[config.mk]
export PLATFORM = asap7
export DESIGN_NAME = if_fetch_stage_flat
export DESIGN_NICKNAME = d
export VERILOG_FILES = /design/src/rtl/otter_pkg.sv /design/src/rtl/if_fetch_stage_if.sv /design/src/rtl/if_fetch_stage_hold_buf.sv /design/src/rtl/if_fetch_stage.sv /design/src/flat_wrapper.sv
export SDC_FILE = /design/constraint.sdc
export NUM_CORES = 1
export LEC_CHECK = 0
export ABC_CLOCK_PERIOD_IN_PS = 430
export BUFFER_PORTS_ARGS = -buffer_cell BUFx2_ASAP7_75t_R
export CAP_MARGIN = 5
export CORE_ASPECT_RATIO = 1.1
export CORE_UTILIZATION = 35
export CORNER = BC
export CTS_BUF_LIST = BUFx4_ASAP7_75t_R BUFx8_ASAP7_75t_R BUFx16f_ASAP7_75t_R
export CTS_CLUSTER_DIAMETER = 20
export DETAILED_ROUTE_END_ITERATION = 16
export PLACE_DENSITY = 0.52
export SYNTH_ARGS = -nofsm -noshare
export SYNTH_HDL_FRONTEND = slang
export SYNTH_HIERARCHICAL = 1
export SYNTH_MINIMUM_KEEP_SIZE = 0
export SYNTH_SLANG_ARGS = --single-unit
[constraint.sdc]
# times in ps, capacitances in fF
create_clock -name CLK -period 430 [get_ports CLK]
set_clock_uncertainty 15 [all_clocks]
set_input_delay 43 -clock CLK [delete_from_list [all_inputs] [get_ports CLK]]
set_output_delay 43 -clock CLK [all_outputs]
set_load 2 [all_outputs]
[src/rtl/otter_pkg.sv]
// Shared types and constants for the OTTER fetch stage.
// Holds the fetch FSM states, the IF/ID bundle and the NOP word.
package otter_pkg;

   localparam logic [31:0] NOP_INSTR = 32'h0000_0013;

   typedef enum logic [1:0] {
      S_IDLE,
      S_FETCH,
      S_WAIT,
      S_DROP
   } fetch_state_t;

   typedef struct packed {
      logic        valid;
      logic [31:0] pc;
      logic [31:0] ir;
   } if_id_t;

endpackage

[src/rtl/if_fetch_stage_if.sv]
// Instruction memory request/grant/response bus.
// master = fetch stage (REQ, ADDR out), slave = memory.
interface if_fetch_stage_if;

   logic        IMEM_REQ;
   logic [31:0] IMEM_ADDR;
   logic        IMEM_GNT;
   logic        IMEM_RVALID;
   logic [31:0] IMEM_RDATA;

   modport master (
      output IMEM_REQ,
      output IMEM_ADDR,
      input  IMEM_GNT,
      input  IMEM_RVALID,
      input  IMEM_RDATA
   );

   modport slave (
      input  IMEM_REQ,
      input  IMEM_ADDR,
      output IMEM_GNT,
      output IMEM_RVALID,
      output IMEM_RDATA
   );

endinterface

[src/rtl/if_fetch_stage_hold_buf.sv]
// if_hold_buf: one-entry skid buffer for a fetched instruction.
// Ports: clk, rst_n, clr, wr_en/wr_data, rd_en, valid/data.
module if_hold_buf
   import otter_pkg::*;
(
   input  logic   clk,
   input  logic   rst_n,
   input  logic   clr,
   input  logic   wr_en,
   input  if_id_t wr_data,
   input  logic   rd_en,
   output logic   valid,
   output if_id_t data
);

   // A write in the same cycle as a read refills the entry.
   always_ff @(posedge clk or negedge rst_n) begin
      if (!rst_n) begin
         valid <= 1'b0;
         data  <= '0;
      end else if (clr) begin
         valid <= 1'b0;
      end else if (wr_en) begin
         valid <= 1'b1;
         data  <= wr_data;
      end else if (rd_en) begin
         valid <= 1'b0;
      end
   end

endmodule

[src/rtl/if_fetch_stage.sv]
// if_fetch_stage: PC, imem fetch FSM and IF/ID register.
// Ports: CLK, RST_N, STALL, REDIRECT(_PC), imem bus, IF/ID outputs.
module if_fetch_stage #(
   parameter logic [31:0] RESET_VECTOR = 32'h0000_0000,
   parameter logic [31:0] NOP_INSTR    = otter_pkg::NOP_INSTR
) (
   input  logic                    CLK,
   input  logic                    RST_N,
   input  logic                    STALL,
   input  logic                    REDIRECT,
   input  logic [31:0]             REDIRECT_PC,
   if_fetch_stage_if.master        imem,
   output logic                    IF_ID_VALID,
   output logic [31:0]             IF_ID_PC,
   output logic [31:0]             IF_ID_PC4,
   output logic [31:0]             IF_ID_IR,
   output logic [6:0]              OPCODE,
   output logic [2:0]              FUNC3,
   output logic                    FUNC7
);

   import otter_pkg::*;

   fetch_state_t state;
   logic [31:0]  pc;
   logic [31:0]  pend_pc;
   if_id_t       if_id;
   if_id_t       resp_ent;
   if_id_t       hold_data;
   logic         hold_valid;
   logic         hold_wr;
   logic         hold_rd;
   logic         resp;
   logic         unused_pc_lsb;

   assign unused_pc_lsb = ^REDIRECT_PC[1:0];

   assign resp     = (state == S_WAIT) && imem.IMEM_RVALID;
   assign resp_ent = '{valid: 1'b1,
                       pc:    pend_pc,
                       ir:    imem.IMEM_RDATA};

   // No new request while the skid entry is occupied.
   assign imem.IMEM_REQ  = (state == S_FETCH) && !hold_valid;
   assign imem.IMEM_ADDR = pc;

   always_comb begin
      hold_wr = 1'b0;
      hold_rd = 1'b0;
      if (!REDIRECT) begin
         if (!STALL) begin
            hold_rd = hold_valid;
            hold_wr = resp && hold_valid;
         end else begin
            hold_wr = resp && if_id.valid;
         end
      end
   end

   if_hold_buf u_hold (
      .clk     (CLK),
      .rst_n   (RST_N),
      .clr     (REDIRECT),
      .wr_en   (hold_wr),
      .wr_data (resp_ent),
      .rd_en   (hold_rd),
      .valid   (hold_valid),
      .data    (hold_data)
   );

   always_ff @(posedge CLK or negedge RST_N) begin
      if (!RST_N) begin
         state   <= S_IDLE;
         pc      <= RESET_VECTOR;
         pend_pc <= '0;
         if_id   <= '{valid: 1'b0,
                      pc:    32'h0,
                      ir:    NOP_INSTR};
      end else begin
         unique case (state)
            S_IDLE: state <= S_FETCH;
            S_FETCH: begin
               if (imem.IMEM_REQ && imem.IMEM_GNT) begin
                  pend_pc <= pc;
                  pc      <= pc + 32'd4;
                  state   <= REDIRECT ? S_DROP : S_WAIT;
               end
            end
            S_WAIT: begin
               if (imem.IMEM_RVALID) state <= S_FETCH;
               else if (REDIRECT)    state <= S_DROP;
            end
            S_DROP: begin
               if (imem.IMEM_RVALID) state <= S_FETCH;
            end
            default: state <= S_IDLE;
         endcase

         // Redirect overrides the sequential PC update above.
         if (REDIRECT) begin
            pc          <= {REDIRECT_PC[31:2], 2'b00};
            if_id.valid <= 1'b0;
            if_id.ir    <= NOP_INSTR;
         end else if (!STALL) begin
            if (hold_valid) begin
               if_id <= hold_data;
            end else if (resp) begin
               if_id <= resp_ent;
            end else begin
               if_id.valid <= 1'b0;
               if_id.ir    <= NOP_INSTR;
            end
         end else if (!if_id.valid && resp) begin
            if_id <= resp_ent;
         end
      end
   end

   assign IF_ID_VALID = if_id.valid;
   assign IF_ID_PC    = if_id.pc;
   assign IF_ID_PC4   = if_id.pc + 32'd4;
   assign IF_ID_IR    = if_id.ir;
   assign OPCODE      = if_id.ir[6:0];
   assign FUNC3       = if_id.ir[14:12];
   assign FUNC7       = if_id.ir[30];

endmodule

[src/flat_wrapper.sv]
// flat-port wrapper written by rule: the top's interface ports become plain ports
module if_fetch_stage_flat import otter_pkg::*;
#(
   parameter logic [31:0] RESET_VECTOR = 32'h0000_0000,
   parameter logic [31:0] NOP_INSTR    = otter_pkg::NOP_INSTR
)
  (CLK, RST_N, STALL, REDIRECT, REDIRECT_PC, IF_ID_VALID, IF_ID_PC, IF_ID_PC4, IF_ID_IR, OPCODE, FUNC3, FUNC7, imem_IMEM_REQ, imem_IMEM_ADDR, imem_IMEM_GNT, imem_IMEM_RVALID, imem_IMEM_RDATA);
  if_fetch_stage_if imem_i ();
  input  logic CLK;
  input  logic RST_N;
  input  logic STALL;
  input  logic REDIRECT;
  input  logic [31:0] REDIRECT_PC;
  output logic IF_ID_VALID;
  output logic [31:0] IF_ID_PC;
  output logic [31:0] IF_ID_PC4;
  output logic [31:0] IF_ID_IR;
  output logic [6:0] OPCODE;
  output logic [2:0] FUNC3;
  output logic FUNC7;
  output wire logic [$bits(imem_i.IMEM_REQ)-1:0] imem_IMEM_REQ;
  output wire logic [$bits(imem_i.IMEM_ADDR)-1:0] imem_IMEM_ADDR;
  input wire logic [$bits(imem_i.IMEM_GNT)-1:0] imem_IMEM_GNT;
  input wire logic [$bits(imem_i.IMEM_RVALID)-1:0] imem_IMEM_RVALID;
  input wire logic [$bits(imem_i.IMEM_RDATA)-1:0] imem_IMEM_RDATA;
  assign imem_IMEM_REQ = imem_i.IMEM_REQ;
  assign imem_IMEM_ADDR = imem_i.IMEM_ADDR;
  assign imem_i.IMEM_GNT = imem_IMEM_GNT;
  assign imem_i.IMEM_RVALID = imem_IMEM_RVALID;
  assign imem_i.IMEM_RDATA = imem_IMEM_RDATA;
  if_fetch_stage #(.RESET_VECTOR(RESET_VECTOR), .NOP_INSTR(NOP_INSTR)) u_core (.CLK(CLK), .RST_N(RST_N), .STALL(STALL), .REDIRECT(REDIRECT), .REDIRECT_PC(REDIRECT_PC), .imem(imem_i), .IF_ID_VALID(IF_ID_VALID), .IF_ID_PC(IF_ID_PC), .IF_ID_PC4(IF_ID_PC4), .IF_ID_IR(IF_ID_IR), .OPCODE(OPCODE), .FUNC3(FUNC3), .FUNC7(FUNC7));
endmodule
# Word level (Yosys, flattened, before mapping)
# Index checks and enable logic that the tools add are counted.
word_totals:
  regBits: 197
  out_inout_bits: 141
  word_cells: 63
op_classes:
  n_addsub: 2
  eq_ne: 8
  mux: 24
  n_bitwise: 1
  reduce_logical: 18
op_table:
  columns: ["op", "count"]
  rows:
  - ["$mux 65", 3]
  - ["$mux 32", 6]
  - ["$add 32x3->32 const B", 2]
  - ["$mux 1", 10]
  - ["$mux 2", 4]
  - ["$pmux 2 s4", 1]
  - ["$logic_and 1x1->1", 6]
  - ["$reduce_and 2->1", 3]
  - ["$reduce_and 3->1", 2]
  - ["$reduce_bool 3->1", 2]
  - ["$eq 2x2->1 const B", 2]
  - ["$ne 2x2->1 const B", 2]
  - ["$reduce_bool 2->1", 2]
  - ["$ne 3x1->1 const B", 1]
  - ["$ne 3x3->1 const B", 1]
  - ["$eq 2x1->1 const B", 1]
  - ["$logic_not 1->1", 2]
  - ["$logic_not 2->1", 1]
  - ["$ne 2x1->1 const B", 1]
  - ["$not 1->1", 1]

# Depth between registers and ports, before layout
# Gate-level depths: netlist of the first run.
logic_depth:
  word_depth: 7
  ltp_mapped: 9
  ltp_nobuf: 7

# Cells and area by module
# Netlist of the first run, hierarchy kept.
by_module_without_submodules:
  columns: ["module", "instances", "cells_per_inst", "area_per_inst_um2", "seq_area_each_um2"]
  rows:
  - ["if_fetch_stage", 1, 771, 106.565, 48.143]
  - ["if_hold_buf", 1, 288, 44.338, 25.019]

# Least setup slack after synthesis of the first run
# OpenSTA, ideal clock, no wires.
synth_path:
  path_type: "register to output"
  start: "reg u_core.if_id (netlist bit u_core/IF_ID_PC[2])"
  end: "out IF_ID_PC4[29]"
  arrival_ps: 258.9
  required_time_ps: 372.0
  path_slack_ps: 113.1
  stages_incl_launch_ff: 9
  path_buffers: 2
  path_cell_list: "DFFASRHQNx1 > OR4x2 > OR3x2 > OR3x1 > BUFx6f > OR3x1 > BUFx6f > OR4x1 > XNOR2x1"
synth_via:
  elab_chain_len: 1
synth_rtl:
  columns: ["item", "line", "source"]
  rows:
  - ["start: declaration", "if_fetch_stage.sv:27", "if_id_t if_id;"]
  - ["start signal: assignment", "if_fetch_stage.sv:76", "if_id <= '{valid: 1'b0,"]
  - ["start signal: assignment", "if_fetch_stage.sv:106", "if_id <= hold_data;"]
  - ["start signal: assignment", "if_fetch_stage.sv:108", "if_id <= resp_ent;"]
  - ["$add 32x3->32", "if_fetch_stage.sv:121", "assign IF_ID_PC4 = if_id.pc + 32'd4;"]
  - ["end: declaration", "flat_wrapper.sv:16", "output logic [31:0] IF_ID_PC4;"]
# No other way between the ends.

# Worst setup path in the final report of the first run
# Same ends and word-level chain as after synthesis.

==> impl_metrics.env, run 1 <==
export IMPL_status="completed"
export IMPL_setup_viol=0
export IMPL_clk_pin_slew_worst_paths_ps=11
export IMPL_worst_slew_pin_slew_ps=212
export IMPL_ctsResizeCount=0
export IMPL_grt_overflow=0
export IMPL_cp_arrival_ps=354
export IMPL_hold_viol_final=0
export IMPL_power_density_mw_per_mm2=12000
export IMPL_syn_avg_cell_area_um2=0.142
export IMPL_place_area_um2=172
export IMPL_crit_type="register to primary output"
export IMPL_syn_to_final_growth_pct=24.5
export IMPL_drive_above_1_share_pct=39.1
export IMPL_detail_route_antenna_nets=0
export IMPL_htreeDepth=4
export IMPL_dr_wl_m4_um=243
export IMPL_synth_ff_type="DFFASRHQNx1"
export IMPL_synth_compound_area_share_pct=20.6
export IMPL_rows=80
export IMPL_endpoint="IF_ID_PC4[29]"
export IMPL_fp_dieH_um=23.8
export IMPL_synth_area_um2=151
export IMPL_grt_pass1_vias=10500
export IMPL_intPower_mw=1.47
export IMPL_swShare_pct=35.0
export IMPL_synth_comb_area_leader="compound AO/OA/AOI/OAI gates"
export IMPL_die_w_um=21.8
export IMPL_cts_root_buf="BUFx8"
export IMPL_fin_area_um2=188
export IMPL_ir_worst_vdd_mv=4.20
export IMPL_yosys_area_top_type="DFFASRHQNx1"
export IMPL_synth_area_leaders="DFFASRHQNx1 48%, INVx1 6.0%, AND3x1 4.3%"
export IMPL_comb_power_share_pct=34.0
export IMPL_synth_warnings=34
export IMPL_rsz0062_at_grt="false"
export IMPL_io_pins=211
export IMPL_maxSlewHeadroom_pct=33.8
export IMPL_hp_class="input port to register"
export IMPL_synth_top_area_share_pct=48.5
export IMPL_route_m3_wl_mm=1.68
export IMPL_core_region_area_um2=427
export IMPL_nets=1607
export IMPL_layout_common_cells="332 x BUFx2, 207 x INVx1, 194 x TIEHIx1"
export IMPL_cts_setup_buffers=0
export IMPL_timing_final_ws_setup_ps=17.8
export IMPL_synth_simple_area_share_pct=15.6
export IMPL_synthArstFlopShare_pct=100
export IMPL_cp_start_kind="register"
export IMPL_cts_buffers_inserted=17
export IMPL_initial_utilization_pct=35.3
export IMPL_synth_xor_area_share_pct=3.54
export IMPL_crit_path_start="u_core/IF_ID_PC[2]"
export IMPL_ys_ff_latch=193
export IMPL_reg2regPathDepth=7
export IMPL_cts_tree="built"
export IMPL_wire_per_inst_um=2.12
export IMPL_fillers=2351
export IMPL_finalMaxSlewViolations=0
export IMPL_post_place_ws_ps=77.8
export IMPL_fp_dieArea_um2=518
export IMPL_layout_commonest_cell="BUFx2"
export IMPL_cts_sinks=193
export IMPL_ys_seq_area_share_pct=48.5
export IMPL_seqPwrFrac_pct=35.7
export IMPL_r2r_start="u_core/state[1]"
export IMPL_io_buffers=206
export IMPL_drt_wl_total_mm=3.63
export IMPL_grt_pass1_wl_mm=5.59
export IMPL_tns_ps=0
export IMPL_synthAdderAreaFrac_pct=0
export IMPL_num_vias=11300
export IMPL_min_period_over_period_pct=95.9
export IMPL_max_freq_ghz=2.43
export IMPL_clock_latency_ps=61
export IMPL_p_sw_uw=791
export IMPL_grt_util_all_layers_pct=8.47
export IMPL_timing_final_crit_period_ps=412
export IMPL_drc=0
export IMPL_crit_fanout=8
export IMPL_gp_congestion=0.555
export IMPL_p_leak_nw=96.3
export IMPL_viasPerCell=6.62
export IMPL_cts_buffer_depth=2
export IMPL_grt_max_degree=67
export IMPL_rrSetupSlack_ps=128
export IMPL_dr_pass1_iters=4
export IMPL_diodes=0
export IMPL_maxCapViolCount=0
export IMPL_r2r_end="u_core/imem.IMEM_ADDR[21]"
export IMPL_syn_inst=1059
export IMPL_clkPwrFrac_pct=30.2
export IMPL_crit_required_ps=372
export IMPL_cp_end_kind="primary output"
export IMPL_hpwl_mm=2.42
export IMPL_drt_m2_wl_mm=1.58
export IMPL_drt_iter0_drc=359
export IMPL_yosysUniqueCellTypes=37
per-layer routing:
layer | up-vias | share of wire [%] | GRT usage (%)
M5 | 0 | 3.5 | 2.48
M7 | - | 0 | 0
M1 | 4230 | - | -
M6 | 0 | 0 | 0
M2 | 6394 | 44 | 21.0
M4 | 123 | 6.7 | 2.17
M3 | 568 | 46 | 16.1
critical path, cell delays in order, from the launching register on:
cell and delay (ps):
DFFASRHQNx1 58, OR4x2 45, OR3x2 36, OR3x1 41, OR3x1 42, OR4x1 34
XNOR2x1 16, BUFx2 16
synth_stat cells (3+ instances only):
cell and n:
AND2x2 27, AND3x1 75, AO21x1 45, AO21x2 50, AO221x1 35, AO32x1 3
AOI21x1 31, BUFx12f 11, BUFx2 63, BUFx4f 4, BUFx6f 3, DFFASRHQNx1 193
INVx1 207, NAND2x1 68, NOR2x1 11, OA211x2 38, OA21x2 62, OAI21x1 16
OR2x2 9, OR3x1 25, OR3x2 3, OR3x4 4, OR4x1 24, OR5x1 8
XNOR2x1 3, XNOR2x2 29
state kept, by name, indices dropped and copies added, names as in the netlist:
name                   cells
u_core/u_hold/data        65
u_core/IF_ID_IR           32
u_core/IF_ID_PC           32
u_core/imem.IMEM_ADDR     30
u_core/pend_pc            30
u_core/state               2
u_core/IF_ID_VALID         1
u_core/u_hold/valid        1
stage by stage:
stage / hold WS, ps / util [%] / total power [mW] / std cells
4_1_cts: 0.205 / 44.0 / 2.28 / 1709
5_1_grt: 1.16 / 44.0 / 2.34 / 1710
6_report: 3.59 / 44.0 / 2.26 / 1710
2_1_floorplan: 2.21 / - / 1.33 / 1254
3_5_place_dp: 23.2 / 40.3 / 1.57 / 1551
3_3_place_gp: 23.1 / 40.3 / 1.56 / 1551
how the worst min path moves through the flow:
stage | from | end | slack, ps | cells past startpoint
2_1_floorplan | RST_N | u_core/IF_ID_IR[0] | 2 | 0
3_3_place_gp | u_core/IF_ID_IR[4] | u_core/IF_ID_IR[4] | 23 | 1
3_5_place_dp | u_core/IF_ID_IR[1] | u_core/IF_ID_IR[1] | 23 | 1
4_1_cts | imem_IMEM_RDATA[18] | u_core/u_hold/data[18] | 0.2 | 4
5_1_grt | REDIRECT_PC[21] | u_core/imem.IMEM_ADDR[21] | 1 | 4
6_report | imem_IMEM_RDATA[1] | u_core/u_hold/data[1] | 4 | 4
cells by family after synthesis:
| logic type | after synthesis |
|---|---|
| buffers and inverters | 290 |
| AOI/OAI and AO/OA | 282 |
| and+or+nand+nor | 258 |
| DFF | 193 |
| xor gates and xnor gates | 33 |
| other | 3 |
power groups by stage:
stage / clock network (mW) / logic (mW) / registers [mW]
floorplan: 0 / 0.534 / 0.795
global placement: 0 / 0.745 / 0.818
detailed placement: 0 / 0.748 / 0.820
CTS: 0.694 / 0.777 / 0.809
global route: 0.713 / 0.809 / 0.818
finish: 0.683 / 0.768 / 0.807
area by class of cell:
| type | count | area, um2 | area share (%) |
|---|---|---|---|
| tie | 198 | 8.66 | 4.61 |
| inverter | 208 | 9.13 | 4.86 |
| clock buffer | 19 | 5.58 | 2.97 |
| clock inverter | 13 | 1.06 | 0.567 |
| tap | 160 | 4.67 | 2.48 |
| multi-input combinational | 573 | 60.0 | 32.0 |
| sequential | 193 | 73.2 | 38.9 |
| timing repair buffer | 346 | 25.6 | 13.6 |
repair_timing:
item,in CTS,in global routing
endpoints found under the hold margin,128,1
hold buffers,126,1
setup endpoints to repair,0,0
Power figures use the tool's default switching activity.
==> run 2, diff against run 1 <==
--- a/config.mk
+++ b/config.mk
@@ -5,7 +5,7 @@
 export SDC_FILE = /design/constraint.sdc
 export NUM_CORES = 1
 export LEC_CHECK = 0
-export ABC_CLOCK_PERIOD_IN_PS = 430
+export ABC_CLOCK_PERIOD_IN_PS = 360
 export BUFFER_PORTS_ARGS = -buffer_cell BUFx2_ASAP7_75t_R
 export CAP_MARGIN = 5
 export CORE_ASPECT_RATIO = 1.1
@@ -14,7 +14,7 @@
 export CTS_BUF_LIST = BUFx4_ASAP7_75t_R BUFx8_ASAP7_75t_R BUFx16f_ASAP7_75t_R
 export CTS_CLUSTER_DIAMETER = 20
 export DETAILED_ROUTE_END_ITERATION = 16
-export PLACE_DENSITY = 0.52
+export PLACE_DENSITY = 0.54
 export SYNTH_ARGS = -nofsm -noshare
 export SYNTH_HDL_FRONTEND = slang
 export SYNTH_HIERARCHICAL = 1
==> constraint.sdc (replaced) <==
# times in ps, capacitances in fF
create_clock -name CLK -period 360 [get_ports CLK]
set_clock_uncertainty 15 [all_clocks]
set_input_delay 36 -clock CLK [delete_from_list [all_inputs] [get_ports CLK]]
set_output_delay 36 -clock CLK [all_outputs]
set_load 2 [all_outputs]
==> run 2 against run 1 <==
Against the previous run:
- non-clock buffer count grew 39
- first-iteration DRC count is 23% lower
- global-route usage up 0.15 points
- sequential share of layout area down 0.72 points
- clock power increased by 20%
- design area grew 1.9%
- cell count increased by 2.3%
- core utilization increased by 0.83 points
- largest cell class unchanged
- largest power group is now combinational logic
- highest routed layer unchanged
==> impl_metrics.env, run 2 (synthesis results as in run 1) <==
export IMPL_status="completed"
export IMPL_intPower_mw=1.79
export IMPL_routed_top_layer="M5"
export IMPL_viasPerCell=6.56
export IMPL_dr_pass1_iters=4
export IMPL_drt_m2_wl_mm=1.58
export IMPL_swShare_pct=34.7
export IMPL_drive_above_1_share_pct=40.7
export IMPL_gp_congestion=0.540
export IMPL_seqPwrFrac_pct=34.6
export IMPL_timing_final_ws_setup_ps=13.0
export IMPL_crit_type="register to primary output"
export IMPL_setup_viol=0
export IMPL_fin_util_pct=44.8
export IMPL_grt_max_degree=67
export IMPL_grt_util_all_layers_pct=8.61
export IMPL_clk_pin_slew_worst_paths_ps=11
export IMPL_grt_overflow=0
export IMPL_cts_root_buf="BUFx8"
export IMPL_p_leak_nw=99.3
export IMPL_p_sw_uw=952
export IMPL_diodes=0
export IMPL_power_density_mw_per_mm2=14300
export IMPL_numPlacedInstances=1561
export IMPL_cts_buffer_depth=2
export IMPL_grt_pass1_vias=10800
export IMPL_cp_start_kind="register"
export IMPL_cts_tree="built"
export IMPL_hp_class="input port to async pin"
export IMPL_maxCapViolCount=0
export IMPL_grt_pass1_wl_mm=5.70
export IMPL_core_region_area_um2=427
export IMPL_layout_common_cells="352 x BUFx2, 207 x INVx1, 194 x TIEHIx1"
export IMPL_finalMaxSlewViolations=0
export IMPL_clkPwrFrac_pct=29.8
export IMPL_ir_worst_vdd_mv=5.40
export IMPL_num_vias=11500
export IMPL_htreeDepth=4
export IMPL_post_place_ws_ps=40.8
export IMPL_drc=0
export IMPL_cts_sinks=193
export IMPL_fillers=2349
export IMPL_route_m3_wl_mm=1.73
export IMPL_hold_viol_final=0
export IMPL_cp_end_kind="primary output"
export IMPL_crit_fanout=5
export IMPL_cp_arrival_ps=296
export IMPL_initial_utilization_pct=35.3
export IMPL_largest_reg_flops=65
export IMPL_wire_per_inst_um=2.09
export IMPL_max_freq_ghz=2.88
export IMPL_io_buffers=206
export IMPL_clock_latency_ps=61
export IMPL_nets=1646
export IMPL_layout_commonest_cell="BUFx2"
export IMPL_fp_dieH_um=23.8
export IMPL_io_pins=211
export IMPL_die_w_um=21.8
export IMPL_drt_wl_total_mm=3.65
export IMPL_fin_cells=1749
export IMPL_dr_wl_m4_um=226
export IMPL_rows=80
export IMPL_whs_ps=2.56
export IMPL_regMostFlops="u_core/u_hold/data"
export IMPL_comb_power_share_pct=35.6
export IMPL_crit_path_start="u_core/IF_ID_PC[11]"
export IMPL_min_period_over_period_pct=96.4
export IMPL_p_total_mw=2.74
export IMPL_syn_to_final_growth_pct=26.8
export IMPL_worst_slew_pin_slew_ps=169
export IMPL_tns_ps=0
export IMPL_maxSlewHeadroom_pct=47.2
export IMPL_rsz0062_at_grt="false"
export IMPL_drt_iter0_drc=275
export IMPL_detail_route_antenna_nets=0
export IMPL_timing_final_crit_period_ps=347
export IMPL_fp_dieArea_um2=518
export IMPL_crit_required_ps=309
export IMPL_hpwl_mm=2.47
export IMPL_r2r_start="u_core/imem.IMEM_ADDR[4]"
export IMPL_cts_buffers_inserted=17
export IMPL_place_area_um2=173
export IMPL_fin_area_um2=191
[run 2: cell type report]
type / count / area [um2] / area share (%)
Inverter: 208 / 9.13 / 4.77
Multi-Input combinational cell: 573 / 60.0 / 31.4
Clock buffer: 20 / 5.69 / 2.97
Clock inverter: 12 / 1.21 / 0.632
Tie cell: 198 / 8.66 / 4.52
Sequential cell: 193 / 73.2 / 38.2
Timing Repair Buffer: 385 / 28.9 / 15.1
Tap cell: 160 / 4.67 / 2.44
[run 2: worst max-delay path, stage by stage, from the launching register on]
cell and delay, ps:
DFFASRHQNx1 56, OR3x1 26, OR3x2 25, OR3x1 25, BUFx3 16, OR3x4 34, OR2x2 18, XNOR2x2 20
BUFx2 14
[run 2: path summary, 6_finish.rpt]
path | slack, ps | endpoint | cells past startpoint
max | 13 | IF_ID_PC4[22] | 8
min | 3 | u_core/imem.IMEM_ADDR[24] | 3
max reg2reg | 82 | u_core/imem.IMEM_ADDR[26] | 7
min reg2reg | 23 | u_core/IF_ID_IR[4] | 1
max in group asynchronous | 230 | u_core/IF_ID_IR[28] | 4
min in group CLK | 4 | u_core/imem.IMEM_ADDR[18] | 4
[run 2: routing by layer]
metal,global-route usage (%),up-vias
M1,-,4308
M2,20.9,6481
M3,16.7,551
M4,2.23,131
M5,2.51,0
M6,0,0
M7,0,-
[run 2: repair_timing]
action	4_1_cts	5_1_grt
hold buffers	147	0
pin swaps	2	0
endpoints found under the hold margin	152	0
setup endpoints to repair	9	2
setup buffers	6	3
resized for setup	0	1
[run 2: power by group through the flow]
stage,sequential [mW],combinational [mW],clock [mW]
after floorplan,0.949,0.638,0
after global placement,0.966,0.910,0
after detailed placement,0.969,0.914,0
after CTS,0.948,0.979,0.835
after global routing,0.959,1.03,0.856
final,0.947,0.976,0.818
==> run 3, diff against run 2 <==
--- a/config.mk
+++ b/config.mk
@@ -8,13 +8,13 @@
 export ABC_CLOCK_PERIOD_IN_PS = 360
 export BUFFER_PORTS_ARGS = -buffer_cell BUFx2_ASAP7_75t_R
 export CAP_MARGIN = 5
-export CORE_ASPECT_RATIO = 1.1
+export CORE_ASPECT_RATIO = 2
 export CORE_UTILIZATION = 35
 export CORNER = BC
 export CTS_BUF_LIST = BUFx4_ASAP7_75t_R BUFx8_ASAP7_75t_R BUFx16f_ASAP7_75t_R
 export CTS_CLUSTER_DIAMETER = 20
 export DETAILED_ROUTE_END_ITERATION = 16
-export PLACE_DENSITY = 0.54
+export PLACE_DENSITY = 0.55
 export SYNTH_ARGS = -nofsm -noshare
 export SYNTH_HDL_FRONTEND = slang
 export SYNTH_HIERARCHICAL = 1
==> run 3 against run 2 <==
Against the previous run:
- first-iteration DRC count up 31%
- combinational power about the same
- wire length up 1.8%
- die area up 0.95%
- core utilization up 0.60 points
- sequential share of layout area down 0.49 points
- sequential power about the same
- largest power group unchanged
- highest routed layer unchanged
==> impl_metrics.env, run 3 (synthesis results as in run 1) <==
export IMPL_status="completed"
export IMPL_fin_cells=1809
export IMPL_drc=0
export IMPL_diodes=0
export IMPL_numPlacedInstances=1618
export IMPL_cts_tree="built"
export IMPL_reg2regPathDepth=6
export IMPL_timing_final_crit_period_ps=350
export IMPL_maxSlewHeadroom_pct=47.5
export IMPL_fp_dieArea_um2=523
export IMPL_detail_route_antenna_nets=0
export IMPL_hold_viol_final=0
export IMPL_place_area_um2=175
export IMPL_fillers=2296
export IMPL_p_leak_nw=99.9
export IMPL_grt_overflow=0
export IMPL_io_buffers=206
export IMPL_drive_above_1_share_pct=40.9
export IMPL_ir_worst_vdd_mv=4.91
export IMPL_r2r_end="u_core/u_hold/data[34]"
export IMPL_clock_latency_ps=62
export IMPL_cts_root_buf="BUFx8"
export IMPL_min_period_over_period_pct=97.3
export IMPL_max_freq_ghz=2.86
export IMPL_wire_per_inst_um=2.05
export IMPL_initial_utilization_pct=35.4
export IMPL_viasPerCell=6.27
export IMPL_rows=108
export IMPL_finalMaxSlewViolations=0
export IMPL_num_vias=11300
export IMPL_fin_area_um2=194
export IMPL_dr_pass1_iters=4
export IMPL_crit_required_ps=309
export IMPL_tns_ps=0
export IMPL_syn_to_final_growth_pct=28.5
export IMPL_rsz0062_at_grt="false"
export IMPL_die_w_um=16.7
export IMPL_regMostFlops="u_core/u_hold/data"
export IMPL_setup_viol=0
export IMPL_whs_ps=1.69
export IMPL_r2r_start="u_core/state[1]"
export IMPL_rrSetupSlack_ps=65
export IMPL_grt_pass1_wl_mm=5.74
export IMPL_cp_start_kind="register"
export IMPL_crit_fanout=3
export IMPL_io_pins=211
export IMPL_drt_wl_total_mm=3.72
export IMPL_htreeDepth=4
export IMPL_grt_max_degree=64
export IMPL_cts_buffer_depth=2
export IMPL_cts_buffers_inserted=17
export IMPL_nets=1650
export IMPL_fp_dieH_um=31.4
export IMPL_cts_sinks=193
export IMPL_worst_slew_pin_slew_ps=168
export IMPL_power_density_mw_per_mm2=14300
export IMPL_core_region_area_um2=427
export IMPL_cp_end_kind="primary output"
export IMPL_layout_commonest_cell="BUFx2"
export IMPL_clk_pin_slew_worst_paths_ps=13
export IMPL_gp_congestion=0.551
export IMPL_crit_path_start="u_core/IF_ID_PC[5]"
export IMPL_crit_type="register to primary output"
export IMPL_maxCapViolCount=0
export IMPL_layout_common_cells="354 x BUFx2, 207 x INVx1, 194 x TIEHIx1"
export IMPL_endpoint="IF_ID_PC4[22]"
export IMPL_hp_class="input port to register"
export IMPL_largest_reg_flops=65
export IMPL_drt_iter0_drc=359
export IMPL_grt_pass1_vias=10700
export IMPL_cp_arrival_ps=299
export IMPL_grt_util_all_layers_pct=8.53
export IMPL_hpwl_mm=2.59
==> run 3: cell types whose count changed in the layout (fill, tap and decap cells not counted), sizes merged <==
cell	change
BUF	+2
CKINVDC	+2
==> run 3: routing by layer <==
| metal | part of all wire, % | routed length (um) | up-vias | track usage (%) |
|---|---|---|---|---|
| M3 | 52 | 1930 | 609 | 18.5 |
| M7 | 0 | 0 | - | 0 |
| M2 | 38 | 1410 | 6341 | 18.4 |
| M5 | 2.7 | 100 | 0 | 2.32 |
| M6 | 0 | 0 | 0 | 0 |
| M1 | - | - | 4317 | - |
| M4 | 7.5 | 277 | 80 | 2.19 |
==> run 3: stage by stage <==
| stage | utilization, % | total power, mW | setup slack [ps] |
|---|---|---|---|
| finish | 45.4 | 2.76 | 9.82 |
| global route | 45.4 | 2.86 | 0.105 |
| CTS | 45.4 | 2.78 | 3.11 |
| detailed placement | 41.0 | 1.90 | 29.8 |
| global placement | 41.0 | 1.90 | 33.6 |
| floorplan | - | 1.59 | 50.1 |
==> run 3: timing repair <==
item,4_1_cts,5_1_grt
setup buffers,9,1
hold endpoints to repair,158,0
gates resized for setup,2,1
pin swaps,5,0
setup endpoints to repair,12,4
hold buffers,149,0
==> run 3: power by group <==
part	switching [mW]	internal, mW
logic	0.469	0.532
registers	0.145	0.800
clock network	0.360	0.457
total	0.975	1.79
==> run 3: layout make-up <==
class,count,area [um2],share of cell area [%]
inverter,208,9.13,4.71
clock inverter,14,1.88,0.970
tap,216,6.30,3.25
timing repair buffer,389,29.3,15.1
clock buffer,18,5.41,2.79
tie,198,8.66,4.47
sequential,193,73.2,37.7
multi-input combinational,573,60.1,31.0
==> run 3: worst min path at each step <==
stage,startpoint,to,cells after the start
5_1_grt,REDIRECT_PC[29],u_core/imem.IMEM_ADDR[29],4
3_5_place_dp,u_core/IF_ID_IR[0],u_core/IF_ID_IR[0],1
4_1_cts,REDIRECT_PC[18],u_core/imem.IMEM_ADDR[18],4
2_1_floorplan,RST_N,u_core/IF_ID_IR[0],0
3_3_place_gp,u_core/IF_ID_IR[4],u_core/IF_ID_IR[4],1
6_report,REDIRECT_PC[29],u_core/imem.IMEM_ADDR[29],4
==> run 3: critical path, stage by stage (launching register included) <==
cell and delay (ps):
DFFASRHQNx1 43, OR4x2 37, OR3x2 27, OR3x1 28
BUFx6f 16, OR3x4 33, OR2x2 18, XNOR2x2 20
BUFx2 14
